$ cat src/rtl/telemetry_deserialize.sv
// Oversampling serial receiver for the telemetry link: start / MSB-first data / [parity] / stop.
// Optional even-parity bit is enabled by defining TELEM_RX_PARITY_EN.
module telemetry_deserialize #(
    parameter int PACKET_WIDTH = 88,
    parameter int OVERSAMPLE   = 4
) (
    input  logic                    clk,
    input  logic                    reset_clk,
    input  logic                    serial_in,
    output logic [PACKET_WIDTH-1:0] packet,
    output logic                    packet_valid,
    output logic                    framing_error,
    output logic                    parity_error,
    output logic                    busy,
    output logic [15:0]             packet_count
);

    localparam int PW = $clog2(OVERSAMPLE);
    localparam int BW = $clog2(PACKET_WIDTH);
    localparam logic [PW-1:0] PH_MID  = PW'(OVERSAMPLE / 2 - 1);
    localparam logic [PW-1:0] PH_LAST = PW'(OVERSAMPLE - 1);
    localparam logic [BW-1:0] BC_LAST = BW'(PACKET_WIDTH - 1);

    typedef enum logic [2:0] {
        IDLE,
        START,
        DATA,
`ifdef TELEM_RX_PARITY_EN
        PARITY,
`endif
        STOP,
        WAIT_IDLE
    } state_t;

    state_t                  state_q, state_d;
    logic                    sync1_q, sync2_q;
    logic [PW-1:0]           phase_q, phase_d;
    logic [BW-1:0]           bit_cnt_q, bit_cnt_d;
    logic [PACKET_WIDTH-1:0] shift_q, shift_d;
    logic [PACKET_WIDTH-1:0] packet_q, packet_d;
    logic                    valid_q, valid_d;
    logic                    ferr_q, ferr_d;
    logic [15:0]             count_q, count_d;
    logic                    s;
`ifdef TELEM_RX_PARITY_EN
    logic                    par_bit_q, par_bit_d;
    logic                    perr_q, perr_d;
`endif

    assign s = sync2_q;

    always_comb begin
        state_d   = state_q;
        phase_d   = phase_q;
        bit_cnt_d = bit_cnt_q;
        shift_d   = shift_q;
        packet_d  = packet_q;
        valid_d   = 1'b0;
        ferr_d    = 1'b0;
        count_d   = count_q;
`ifdef TELEM_RX_PARITY_EN
        par_bit_d = par_bit_q;
        perr_d    = 1'b0;
`endif
        case (state_q)
            IDLE: begin
                if (!s) begin
                    state_d = START;
                    phase_d = '0;
                end
            end
            START: begin
                // Re-check the line half a bit in; a high here was only a glitch.
                if (phase_q == PH_MID) begin
                    phase_d = '0;
                    if (!s) begin
                        state_d   = DATA;
                        bit_cnt_d = '0;
                    end else begin
                        state_d = IDLE;
                    end
                end else begin
                    phase_d = phase_q + PW'(1);
                end
            end
            DATA: begin
                if (phase_q == PH_LAST) begin
                    phase_d = '0;
                    shift_d = {shift_q[PACKET_WIDTH-2:0], s};
                    if (bit_cnt_q == BC_LAST) begin
                        bit_cnt_d = '0;
`ifdef TELEM_RX_PARITY_EN
                        state_d   = PARITY;
`else
                        state_d   = STOP;
`endif
                    end else begin
                        bit_cnt_d = bit_cnt_q + BW'(1);
                    end
                end else begin
                    phase_d = phase_q + PW'(1);
                end
            end
`ifdef TELEM_RX_PARITY_EN
            PARITY: begin
                if (phase_q == PH_LAST) begin
                    phase_d   = '0;
                    par_bit_d = s;
                    state_d   = STOP;
                end else begin
                    phase_d = phase_q + PW'(1);
                end
            end
`endif
            STOP: begin
                if (phase_q == PH_LAST) begin
                    phase_d = '0;
                    if (!s) begin
                        ferr_d  = 1'b1;
                        state_d = WAIT_IDLE;
`ifdef TELEM_RX_PARITY_EN
                    end else if (^{shift_q, par_bit_q}) begin
                        perr_d  = 1'b1;
                        state_d = IDLE;
`endif
                    end else begin
                        packet_d = shift_q;
                        valid_d  = 1'b1;
                        count_d  = count_q + 16'd1;
                        state_d  = IDLE;
                    end
                end else begin
                    phase_d = phase_q + PW'(1);
                end
            end
            WAIT_IDLE: begin
                // A line stuck low after a bad stop bit must not be taken as a new start.
                if (s) state_d = IDLE;
            end
            default: state_d = IDLE;
        endcase
    end

    always_ff @(posedge clk or posedge reset_clk) begin
        if (reset_clk) begin
            state_q   <= IDLE;
            sync1_q   <= 1'b1;
            sync2_q   <= 1'b1;
            phase_q   <= '0;
            bit_cnt_q <= '0;
            shift_q   <= '0;
            packet_q  <= '0;
            valid_q   <= 1'b0;
            ferr_q    <= 1'b0;
            count_q   <= 16'd0;
`ifdef TELEM_RX_PARITY_EN
            par_bit_q <= 1'b0;
            perr_q    <= 1'b0;
`endif
        end else begin
            state_q   <= state_d;
            sync1_q   <= serial_in;
            sync2_q   <= sync1_q;
            phase_q   <= phase_d;
            bit_cnt_q <= bit_cnt_d;
            shift_q   <= shift_d;
            packet_q  <= packet_d;
            valid_q   <= valid_d;
            ferr_q    <= ferr_d;
            count_q   <= count_d;
`ifdef TELEM_RX_PARITY_EN
            par_bit_q <= par_bit_d;
            perr_q    <= perr_d;
`endif
        end
    end

    assign packet        = packet_q;
    assign packet_valid  = valid_q;
    assign framing_error = ferr_q;
    assign busy          = (state_q != IDLE);
    assign packet_count  = count_q;
`ifdef TELEM_RX_PARITY_EN
    assign parity_error  = perr_q;
`else
    assign parity_error  = 1'b0;
`endif

endmodule

$ cat config.mk
export PLATFORM = ihp-sg13g2
export DESIGN_NAME = telemetry_deserialize
export DESIGN_NICKNAME = d
export VERILOG_FILES = /design/src/rtl/telemetry_deserialize.sv
export SDC_FILE = /design/constraint.sdc
export NUM_CORES = 1
export LEC_CHECK = 0
export ABC_CLOCK_PERIOD_IN_PS = 10500
export BUFFER_PORTS_ARGS = -buffer_cell sg13g2_buf_2
export CAP_MARGIN = 20
export CORE_AREA = 18 18 215 218
export CTS_BUF_LIST = sg13g2_buf_16
export CTS_CLUSTER_DIAMETER = 60
export DETAILED_ROUTE_END_ITERATION = 10
export DIE_AREA = 0 0 233 236
export PLACE_DENSITY_LB_ADDON = 0.2
export RECOVER_POWER = 25
export SYNTH_ARGS = -nofsm -noshare
export SYNTH_HDL_FRONTEND = slang
export SYNTH_SLANG_ARGS = --single-unit
$ cat constraint.sdc
create_clock -name clk -period 10.5 [get_ports clk]
set_clock_uncertainty 0.1 [all_clocks]
set_input_delay 1.575 -clock clk [delete_from_list [all_inputs] [get_ports clk]]
set_output_delay 1.575 -clock clk [all_outputs]
set_load 0.01 [all_outputs]
==> flow_metrics.env, run 1 <==
export IMPL_status="completed"
export IMPL_routedWlPerCell_um=31.4
export IMPL_antenna_found_initial=0
export IMPL_gp_congestion=0.502
export IMPL_drc=0
export IMPL_worst_path_dominant_cell_family="buffers and inverters"
export IMPL_grt_max_degree=9
export IMPL_drtAntennaViolNets=0
export IMPL_portBuffers=109
export IMPL_drv_fanout=0
export IMPL_final_hold_violation_count=0
export IMPL_fmax_ghz=0.297
export IMPL_grt_first_pass_wirelength_um=35400
export IMPL_row_count=52
export IMPL_most_common_layout_cells="208 x dfrbpq_1, 175 x mux2_1, 109 x buf_2"
export IMPL_holdBufCountCts=0
export IMPL_yosys_area_share_xor_xnor=0.0155
export IMPL_critical_path_max_fanout=8
export IMPL_dominantRegCellSynth="dfrbpq_1"
export IMPL_synth_compound_area_frac=0.0183
export IMPL_postCtsSetupRepairBufs=0
export IMPL_finalSetupViolCount=0
export IMPL_die_area_um2=55000
export IMPL_ir_drop_v=0.00207
export IMPL_cpMaxStageDelayCell="buf_1"
export IMPL_reg2reg_depth=10
export IMPL_grt_overflow=0
export IMPL_core_area_um2=38600
export IMPL_drive_gt1_frac=0.205
export IMPL_drt_pass1_iter_count=4
export IMPL_finalCritPeriodShare=0.321
export IMPL_period_minus_slack_ns=3.37
export IMPL_final_common_cell="dfrbpq_1"
export IMPL_n_antenna_cell=0
export IMPL_fin_cells=716
export IMPL_worst_ep_arrival_time_ns=3.33
export IMPL_synth_comb_area_leader="multiplexers"
export IMPL_ctsResizeCount=0
export IMPL_via_per_inst=6.22
export IMPL_cts_root_buf="buf_16"
export IMPL_start_util=0.387
export IMPL_crit_path_cell_trace="buf_2 -> inv_1 -> buf_1 -> buf_1 -> buf_1 -> buf_1 -> buf_1 -> buf_1 -> buf_1"
export IMPL_min_path_type="flip-flop to flip-flop"
export IMPL_critPathMaxStageDelay_ns=0.25
export IMPL_clk_pin_slew_worst_paths_ns=0.02
export IMPL_grt_usage=0.0542
export IMPL_synthToLayoutAreaGrowth_pct=17.3
export IMPL_synth_cell_area_um2=14900
export IMPL_fill_cells=2132
export IMPL_crit_path_start="reset_clk"
export IMPL_finalSetupTns_ns=0
export IMPL_grt_pass1_vias=5084
export IMPL_routed_wl_um=22500
export IMPL_synth_seq_area_share=0.682
export IMPL_relSlewSlack=0.844
export IMPL_ys_types=33
export IMPL_synth_cells=532
export IMPL_dr_total_vias=4451
export IMPL_final_max_slew_violation_count=0
export IMPL_r2r_slack_ns=8.27
export IMPL_critical_path_class="primary input to asynchronous set/reset pin"
export IMPL_cts_buffer_depth=3
export IMPL_design_final_nets=712
export IMPL_drt_initial_drc_count=255
export IMPL_tightest_slew_ns=0.392
export IMPL_cp_required_ns=10.46
export IMPL_crit_top_cell="buf_1"
export IMPL_min_delay_worst_endpoint="s$_DFF_PP1_"
export IMPL_r2r_end="packet[76]$_DFFE_PP0P_"
export IMPL_ioPinCount=111
export IMPL_r2r_start="state_q[0]$_DFFE_PP0P_"
export IMPL_dieHeight_um=236
export IMPL_whs_path_depth=0
export IMPL_powerDensity_nw_per_um2=109
export IMPL_die_width_um=233
export IMPL_p_leak_nw=1440
export IMPL_clock_sinks=208
export IMPL_synth_seq_cells=208
export IMPL_worstHoldStart="sync1_q$_DFF_PP1_"
export IMPL_critPathBufInv=9
export IMPL_yosysWarnings=1
export IMPL_synth_avg_cell_area_um2=28.1
export IMPL_place_inst=674
export IMPL_clk_latency_ns=0.24
export IMPL_cts_tree="done"
export IMPL_cap_violations=0
export IMPL_yosys_area_share_simple=0.0399
export IMPL_start_kind="primary input"
export IMPL_numCtsBuffers=33
export IMPL_well_tap_count=0
export IMPL_synth_net_count=535
export IMPL_crit_path_end_kind="asynchronous set/reset pin"
export IMPL_htreeDepth=2
export IMPL_rsz0062_at_grt="false"
export IMPL_dp_hpwl_um=16700
export IMPL_synthMuxAreaShare=0.212
flip-flops by register name, indices dropped and copies added (netlist names):
| name | cells |
|---|---|
| shift_q | 88 |
| bit_cnt_q | 7 |
| state_q | 3 |
| packet_valid | 1 |
| s | 1 |
| framing_error | 1 |
| packet | 88 |
| sync1_q | 1 |
| packet_count | 16 |
| phase_q | 2 |
synthesized netlist by cell type (3+ instances only):
library cell	instances	share of area
mux2_1	175	0.21
nand2_1	12	0.0058
nor3_1	3	0.0018
xor2_1	4	0.0039
nor2_1	9	0.0044
buf_2	15	0.0091
nor2b_1	4	0.0024
buf_1	4	0.0019
nand4_1	3	0.0022
inv_1	9	0.0033
nand3b_1	4	0.0034
buf_4	8	0.0078
nand3_1	6	0.0036
a21oi_1	7	0.0042
o21ai_1	18	0.011
dfrbpq_1	208	0.68
xnor2_1	12	0.012
nand2b_1	8	0.0049
layout make-up:
class / count / area, um^2 / share of cell area
Clock buffer: 33 / 1500 / 0.0854
Clock inverter: 9 / 61.7 / 0.00352
Inverter: 9 / 49.0 / 0.00280
Multi-Input combinational cell: 283 / 4260 / 0.243
Sequential cell: 208 / 10200 / 0.582
Tie cell: 1 / 7.26 / 0.000414
Timing Repair Buffer: 173 / 1450 / 0.0829
routing by layer:
metal   track usage  vias up  wire length (um)
Metal1            -     2381                 -
Metal2        0.124     2048             11400
Metal3       0.0950       22             11000
Metal4     0.000322        0               102
Metal5            0        -                 0
cells by family after synthesis:
| family | count (synthesis) |
|---|---|
| DFF | 208 |
| muxes | 175 |
| and+or+nand+nor | 63 |
| buffers and inverters | 40 |
| AOI/OAI and AO/OA | 29 |
| xor gates and xnor gates | 16 |
| other | 1 |
worst register-to-register path: stages (launching register included):
cell	delay, ns
dfrbpq_1	0.21
buf_1	0.15
nand3b_1	0.13
or2_2	0.17
nor2_1	0.08
buf_1	0.20
buf_1	0.20
buf_1	0.22
buf_1	0.22
buf_1	0.22
mux2_1	0.20
metrics by stage:
| step | hold slack [ns] | utilization | cell area (um^2) | total power (W) | setup slack, ns |
|---|---|---|---|---|---|
| finish | 0.0896 | 0.454 | 17500 | 0.00191 | 7.13 |
| global route | 0.0844 | 0.454 | 17500 | 0.00195 | 6.97 |
| CTS | 0.0846 | 0.454 | 17500 | 0.00192 | 7.10 |
| detailed placement | 0.0862 | 0.414 | 16000 | 0.00123 | 6.85 |
| global placement | 0.0894 | 0.414 | 16000 | 0.00122 | 6.94 |
| floorplan | 0.0836 | - | 14900 | 0.00123 | 5.09 |
worst max-delay path by stage:
stage / end / cells after the start / slack, ns
after floorplan: bit_cnt_q[0]$_DFFE_PP0P_ / 1 / 5.09
after global placement: packet[65]$_DFFE_PP0P_ / 9 / 6.94
after detailed placement: packet[65]$_DFFE_PP0P_ / 9 / 6.85
after CTS: packet[65]$_DFFE_PP0P_ / 9 / 7.10
after global routing: packet[65]$_DFFE_PP0P_ / 9 / 6.97
final: packet[57]$_DFFE_PP0P_ / 9 / 7.13
where the power goes:
part / switching, W / internal (W) / total [W]
sequential: 0.0000141 / 0.00110 / 0.00112
clock: 0.000228 / 0.000461 / 0.000690
combinational: 0.0000508 / 0.0000468 / 0.0000977
Note: power is estimated with default switching activity, not from simulation.
==> run 2: changes to the inputs <==
- ABC_CLOCK_PERIOD_IN_PS: 10500 -> 3400
- clock period: 10.5 -> 3.4 ns (I/O delays scaled with it)
==> run 2 against run 1 <==
  * Die area stayed put
  * Critical path depth fell by 2
  * Core utilization increased by 1.0 points
  * Sequential share of layout area is 1.3 points lower
  * Combinational power rose to 3.1 times the previous value
  * Via count is 0.22% lower
  * Count of clock-buffer cells in the layout rose by 9
  * Non-clock buffer count stayed put
  * Largest cell class unchanged
  * Highest routed layer unchanged
  * Worst setup slack got worse by 5.7 ns
==> flow_metrics.env, run 2 (synthesis gave the netlist of run 1 again) <==
export IMPL_routedWlPerCell_um=31.0
export IMPL_rsz0062_at_grt="false"
export IMPL_tightest_slew_ns=0.273
export IMPL_core_area_um2=38600
export IMPL_fin_cells=725
export IMPL_postCtsSetupRepairBufs=0
export IMPL_drtAntennaViolNets=0
export IMPL_worst_ep_arrival_time_ns=1.96
export IMPL_htreeDepth=3
export IMPL_critPathMaxStageDelay_ns=0.25
export IMPL_crit_path_end_kind="flip-flop"
export IMPL_die_area_um2=55000
export IMPL_dp_hpwl_um=16500
export IMPL_grt_util_metal3=0.0957
export IMPL_row_count=52
export IMPL_cts_root_buf="buf_16"
export IMPL_n_antenna_cell=0
export IMPL_design_final_nets=717
export IMPL_antenna_found_initial=0
export IMPL_gp_congestion=0.499
export IMPL_drc=0
export IMPL_numCtsBuffers=38
export IMPL_cts_tree="done"
export IMPL_powerDensity_nw_per_um2=355
export IMPL_relSlewSlack=0.891
export IMPL_dr_total_vias=4441
export IMPL_period_minus_slack_ns=1.93
export IMPL_clk_latency_ns=0.25
export IMPL_metal2_usage=0.130
export IMPL_cts_buffer_depth=3
export IMPL_routed_wl_um=22500
export IMPL_finalSetupViolCount=0
export IMPL_grt_usage=0.0555
export IMPL_start_util=0.387
export IMPL_cpMaxStageDelayCell="buf_1"
export IMPL_start_kind="flip-flop"
export IMPL_well_tap_count=0
export IMPL_via_per_inst=6.13
export IMPL_busiest_layer="Metal2"
export IMPL_fill_cells=2088
export IMPL_dieHeight_um=236
export IMPL_grt_max_degree=9
export IMPL_final_max_slew_violation_count=0
export IMPL_p_leak_nw=1430
export IMPL_use_metal4=0
export IMPL_crit_path_cell_trace="nand2_1 -> or2_2 -> nor2_1 -> buf_1 -> buf_1 -> buf_1 -> mux2_1"
export IMPL_drive_gt1_frac=0.193
export IMPL_clk_pin_slew_worst_paths_ns=0.02
export IMPL_drt_pass1_iter_count=4
export IMPL_drv_fanout=0
export IMPL_grt_overflow=0
export IMPL_min_path_type="flip-flop to flip-flop"
export IMPL_status="completed"
export IMPL_drt_initial_drc_count=137
export IMPL_finalCritPeriodShare=0.567
export IMPL_finalSetupTns_ns=0
export IMPL_place_inst=674
export IMPL_most_common_layout_cells="208 x dfrbpq_1, 175 x mux2_1, 87 x buf_2"
export IMPL_critical_path_class="flip-flop to flip-flop"
export IMPL_cp_required_ns=3.43
export IMPL_final_common_cell="dfrbpq_1"
export IMPL_ctsResizeCount=0
export IMPL_holdBufCountCts=0
export IMPL_fmax_ghz=0.519
export IMPL_clock_sinks=208
export IMPL_grt_first_pass_wirelength_um=35800
export IMPL_final_hold_violation_count=0
export IMPL_reg2reg_depth=7
export IMPL_synthToLayoutAreaGrowth_pct=19.9
export IMPL_critical_path_max_fanout=8
export IMPL_crit_top_cell="buf_1"
export IMPL_grt_pass1_vias=5069
export IMPL_whs_path_depth=0
export IMPL_ioPinCount=111
export IMPL_ir_drop_v=0.00419
export IMPL_cap_violations=0
export IMPL_portBuffers=109
export IMPL_die_width_um=233
## run 2: cell count changes in the layout (fill, tap and decap cells not counted)
cell	before	now
nand2_1	12	13
inv_2	1	4
buf_2	109	87
nor3_1	4	3
buf_16	33	42
nor2_2	0	2
nand2_2	1	0
nor2_1	11	9
inv_4	2	3
inv_1	15	11
buf_1	64	86
nor3_2	0	1
## run 2: through the flow
stage / hold slack, ns / instance area (um^2) / utilization / power [W] / setup slack (ns)
after global placement: 0.0867 / 16000 / 0.414 / 0.00378 / 1.55
final: 0.0918 / 17900 / 0.464 / 0.00636 / 1.47
after CTS: 0.0973 / 18000 / 0.466 / 0.00641 / 1.44
after global routing: 0.0999 / 17900 / 0.464 / 0.00654 / 1.26
after detailed placement: 0.0856 / 16000 / 0.414 / 0.00379 / 1.46
after floorplan: 0.0836 / 14900 / - / 0.00377 / 0.794
## run 2: path summary, 6_finish.rpt
path	startpoint	end	slack, ns
worst max-delay path	phase_q[1]$_DFFE_PP0P_	packet[84]$_DFFE_PP0P_	1.47
worst min-delay path	sync1_q$_DFF_PP1_	s$_DFF_PP1_	0.09
worst max register to register	phase_q[1]$_DFFE_PP0P_	packet[84]$_DFFE_PP0P_	1.47
worst min register to register	sync1_q$_DFF_PP1_	s$_DFF_PP1_	0.09
max in group asynchronous	reset_clk	shift_q[87]$_DFFE_PP0P_	1.73
min in group asynchronous	reset_clk	shift_q[64]$_DFFE_PP0P_	0.67
## run 2: routing by layer
metal,share of wire,vias to the layer above,routed length (um)
Metal1,-,2408,-
Metal2,0.51,2009,11500
Metal3,0.48,24,10900
Metal4,0.0037,0,82
Metal5,0,-,0
## run 2: cell type report
cell class                      instances  area [um^2]  area share
Sequential cell                       208        10200       0.569
Clock inverter                          9         72.6     0.00405
Inverter                                9         49.0     0.00274
Timing Repair Buffer                  173         1410      0.0789
Clock buffer                           42         1910       0.106
Multi-Input combinational cell        283         4270       0.239
Tie cell                                1         7.26    0.000405
## run 2: worst max-delay path: cells and delay by family, from the launching register on
family / cells / cell delay [ns]
buf+inv: 3 / 0.70
simple gates: 3 / 0.54
mux: 1 / 0.21
flops: 1 / 0.23
## run 2: power breakdown
group | total, W | internal [W] | switching (W)
combinational | 0.000305 | 0.000144 | 0.000160
clock | 0.00260 | 0.00181 | 0.000789
sequential | 0.00345 | 0.00341 | 0.0000447
==> run 3: changes to the inputs <==
- ABC_AREA: default -> 1
- ABC_CLOCK_PERIOD_IN_PS: 3400 -> 1700
- clock period: 3.4 -> 1.7 ns (I/O delays scaled with it)
==> run 3 against run 2 <==
  * Fmax increased by 29%
  * Cell area increased by 0.66%
  * Sequential power rose by 140%
  * Die area did not move
  * Critical path depth grew 3
  * Non-clock buffer count grew 52
  * Area after synthesis hardly changed
  * Worst hold slack worse by 0.051 ns
  * First-iteration DRC count grew 36%
  * Total power grew 120%
  * Critical endpoint is now shift_q[84]$_DFFE_PP0P_
  * Highest routed layer unchanged
==> flow_metrics.env, run 3 <==
export IMPL_critical_path_max_fanout=8
export IMPL_placed_area_um2=16500
export IMPL_powerDensity_nw_per_um2=781
export IMPL_cts_buffer_depth=3
export IMPL_start_util=0.387
export IMPL_critical_path_class="flip-flop to flip-flop"
export IMPL_rsz0062_at_grt="false"
export IMPL_die_width_um=233
export IMPL_well_tap_count=0
export IMPL_final_max_slew_violation_count=0
export IMPL_ir_drop_v=0.0266
export IMPL_fmax_ghz=0.669
export IMPL_drt_initial_drc_count=186
export IMPL_final_hold_violation_count=0
export IMPL_synth_comb_area_leader="simple AND/OR/NAND/NOR gates"
export IMPL_p_seq_frac=0.577
export IMPL_worstSetupEndpoint="shift_q[84]$_DFFE_PP0P_"
export IMPL_crit_path_start="state_q[1]$_DFFE_PP0P_"
export IMPL_drive_gt1_frac=0.157
export IMPL_grt_max_degree=9
export IMPL_tightest_slew_ns=0.225
export IMPL_start_kind="flip-flop"
export IMPL_min_path_type="primary input to flip-flop"
export IMPL_synth_net_count=815
export IMPL_r2r_start="state_q[1]$_DFFE_PP0P_"
export IMPL_cts_tree="done"
export IMPL_whs_ns=0.0407
export IMPL_final_util=0.467
export IMPL_most_common_layout_cells="208 x dfrbpq_1, 121 x buf_2, 119 x inv_1"
export IMPL_grt_first_pass_wirelength_um=38100
export IMPL_cap_violations=0
export IMPL_period_minus_slack_ns=1.50
export IMPL_final_common_cell="dfrbpq_1"
export IMPL_htreeDepth=2
export IMPL_r2r_end="shift_q[84]$_DFFE_PP0P_"
export IMPL_grt_overflow=0
export IMPL_reg2reg_depth=10
export IMPL_cts_root_buf="buf_16"
export IMPL_combPwrFrac=0.113
export IMPL_metal2_usage=0.139
export IMPL_ioPinCount=111
export IMPL_drv_fanout=0
export IMPL_numCtsBuffers=33
export IMPL_busiest_layer="Metal2"
export IMPL_dr_total_vias=5711
export IMPL_synth_seq_cells=208
export IMPL_drtAntennaViolNets=0
export IMPL_p_leak_nw=1390
export IMPL_dp_hpwl_um=17800
export IMPL_routed_wl_um=23800
export IMPL_clock_power_share=0.309
export IMPL_use_metal4=0
export IMPL_synthTopCellsByArea="dfrbpq_1 68%, a21oi_1 6.3%, o21ai_1 5.6%"
export IMPL_clk_pin_slew_worst_paths_ns=0.02
export IMPL_relSlewSlack=0.910
export IMPL_holdBufCountCts=0
export IMPL_drt_pass1_iter_count=4
export IMPL_dominantRegCellSynth="dfrbpq_1"
export IMPL_drc=0
export IMPL_core_area_um2=38600
export IMPL_finalSetupTns_ns=0
export IMPL_synth_seq_area_share=0.682
export IMPL_worst_slack_ns=0.205
export IMPL_whs_path_depth=2
export IMPL_gp_congestion=0.490
export IMPL_ys_types=25
export IMPL_synthTopCellsByCount="208 x dfrbpq_1, 116 x inv_1, 103 x a21oi_1"
export IMPL_synth_most_common_cell="dfrbpq_1"
export IMPL_synth_top_area_frac=0.682
export IMPL_crit_path_end_kind="flip-flop"
export IMPL_antenna_found_initial=0
export IMPL_clk_latency_ns=0.25
export IMPL_ctsResizeCount=0
export IMPL_finalSetupViolCount=0
export IMPL_yosysWarnings=1
export IMPL_design_final_nets=1033
export IMPL_p_sw_frac=0.185
export IMPL_p_sw_w=0.00261
export IMPL_n_antenna_cell=0
export IMPL_worst_ep_arrival_time_ns=1.52
export IMPL_clock_sinks=208
export IMPL_grt_usage=0.0576
export IMPL_routedWlPerCell_um=23.0
export IMPL_portBuffers=109
export IMPL_via_per_inst=5.52
export IMPL_yosys_area_share_simple=0.122
export IMPL_synthToLayoutAreaGrowth_pct=20.7
export IMPL_pre_cts_ws_ns=0.212
export IMPL_synth_compound_area_frac=0.120
export IMPL_status="completed"
export IMPL_synth_area_leader_cell="dfrbpq_1"
export IMPL_postCtsSetupRepairBufs=0
export IMPL_finalCritPeriodShare=0.879
export IMPL_dieHeight_um=236
export IMPL_grt_pass1_vias=6115
export IMPL_synth_cell_area_um2=14900
export IMPL_p_int_w=0.0115
export IMPL_yosys_area_share_xor_xnor=0.00875
export IMPL_die_area_um2=55000
export IMPL_synth_cells=812
export IMPL_fill_cells=2248
export IMPL_finalInstanceArea_um2=18000
export IMPL_synthMuxAreaShare=0
export IMPL_row_count=52
export IMPL_synth_avg_cell_area_um2=18.4
export IMPL_grt_util_metal3=0.0965
export IMPL_cp_required_ns=1.73
export IMPL_r2r_slack_ns=0.20
-- run 3: area by class of cell --
type	count	area, um^2	area share
repair buffers	225	1860	0.103
flip-flops and latches	208	10200	0.565
inverters	117	642	0.0356
clock buffers	34	1540	0.0855
multi-input cells	444	3750	0.208
clock inverters	6	41.7	0.00231
tie cells	1	7.26	0.000403
-- run 3: through the flow --
step,total power (W),cells
4_1_cts,0.0142,1035
3_3_place_gp,0.00983,994
3_5_place_dp,0.00984,995
5_1_grt,0.0146,1035
2_1_floorplan,0.00895,812
6_report,0.0141,1035
-- run 3: logic make-up (layout without fill, tap and decap cells) --
| logic type | after synthesis | count (layout) |
|---|---|---|
| other | 1 | 1 |
| AO/OA/AOI/OAI | 197 | 197 |
| flip-flops | 208 | 208 |
| buffers and inverters | 159 | 382 |
| XOR/XNOR | 9 | 9 |
| AND/OR/NAND/NOR | 238 | 238 |
-- run 3: routing by layer --
metal   share of wire  wire length [um]
Metal2           0.52             12400
Metal3           0.47             11200
Metal4         0.0091               217
Metal5              0                 0
-- run 3: critical path: stages, from the launching register on --
cell,delay (ns)
dfrbpq_1,0.22
inv_1,0.08
nor3_1,0.12
inv_1,0.07
nor2_1,0.08
buf_1,0.14
buf_1,0.14
buf_2,0.11
buf_1,0.16
buf_1,0.10
o21ai_1,0.05
-- run 3: power by group through the flow --
stage | clock (W) | sequential [W] | combinational (W)
after global placement | 0 | 0.00821 | 0.00162
final | 0.00435 | 0.00813 | 0.00160
after detailed placement | 0 | 0.00819 | 0.00165
after global routing | 0.00459 | 0.00821 | 0.00181
after CTS | 0.00442 | 0.00815 | 0.00166
after floorplan | 0 | 0.00829 | 0.000660
-- run 3: worst min-delay path by stage --
stage	startpoint	end	slack (ns)
3_5_place_dp	sync1_q$_DFF_PP1_	s$_DFF_PP1_	0.09
5_1_grt	serial_in	sync1_q$_DFF_PP1_	0.03
2_1_floorplan	sync1_q$_DFF_PP1_	s$_DFF_PP1_	0.08
6_report	serial_in	sync1_q$_DFF_PP1_	0.04
3_3_place_gp	sync1_q$_DFF_PP1_	s$_DFF_PP1_	0.09
4_1_cts	serial_in	sync1_q$_DFF_PP1_	0.03
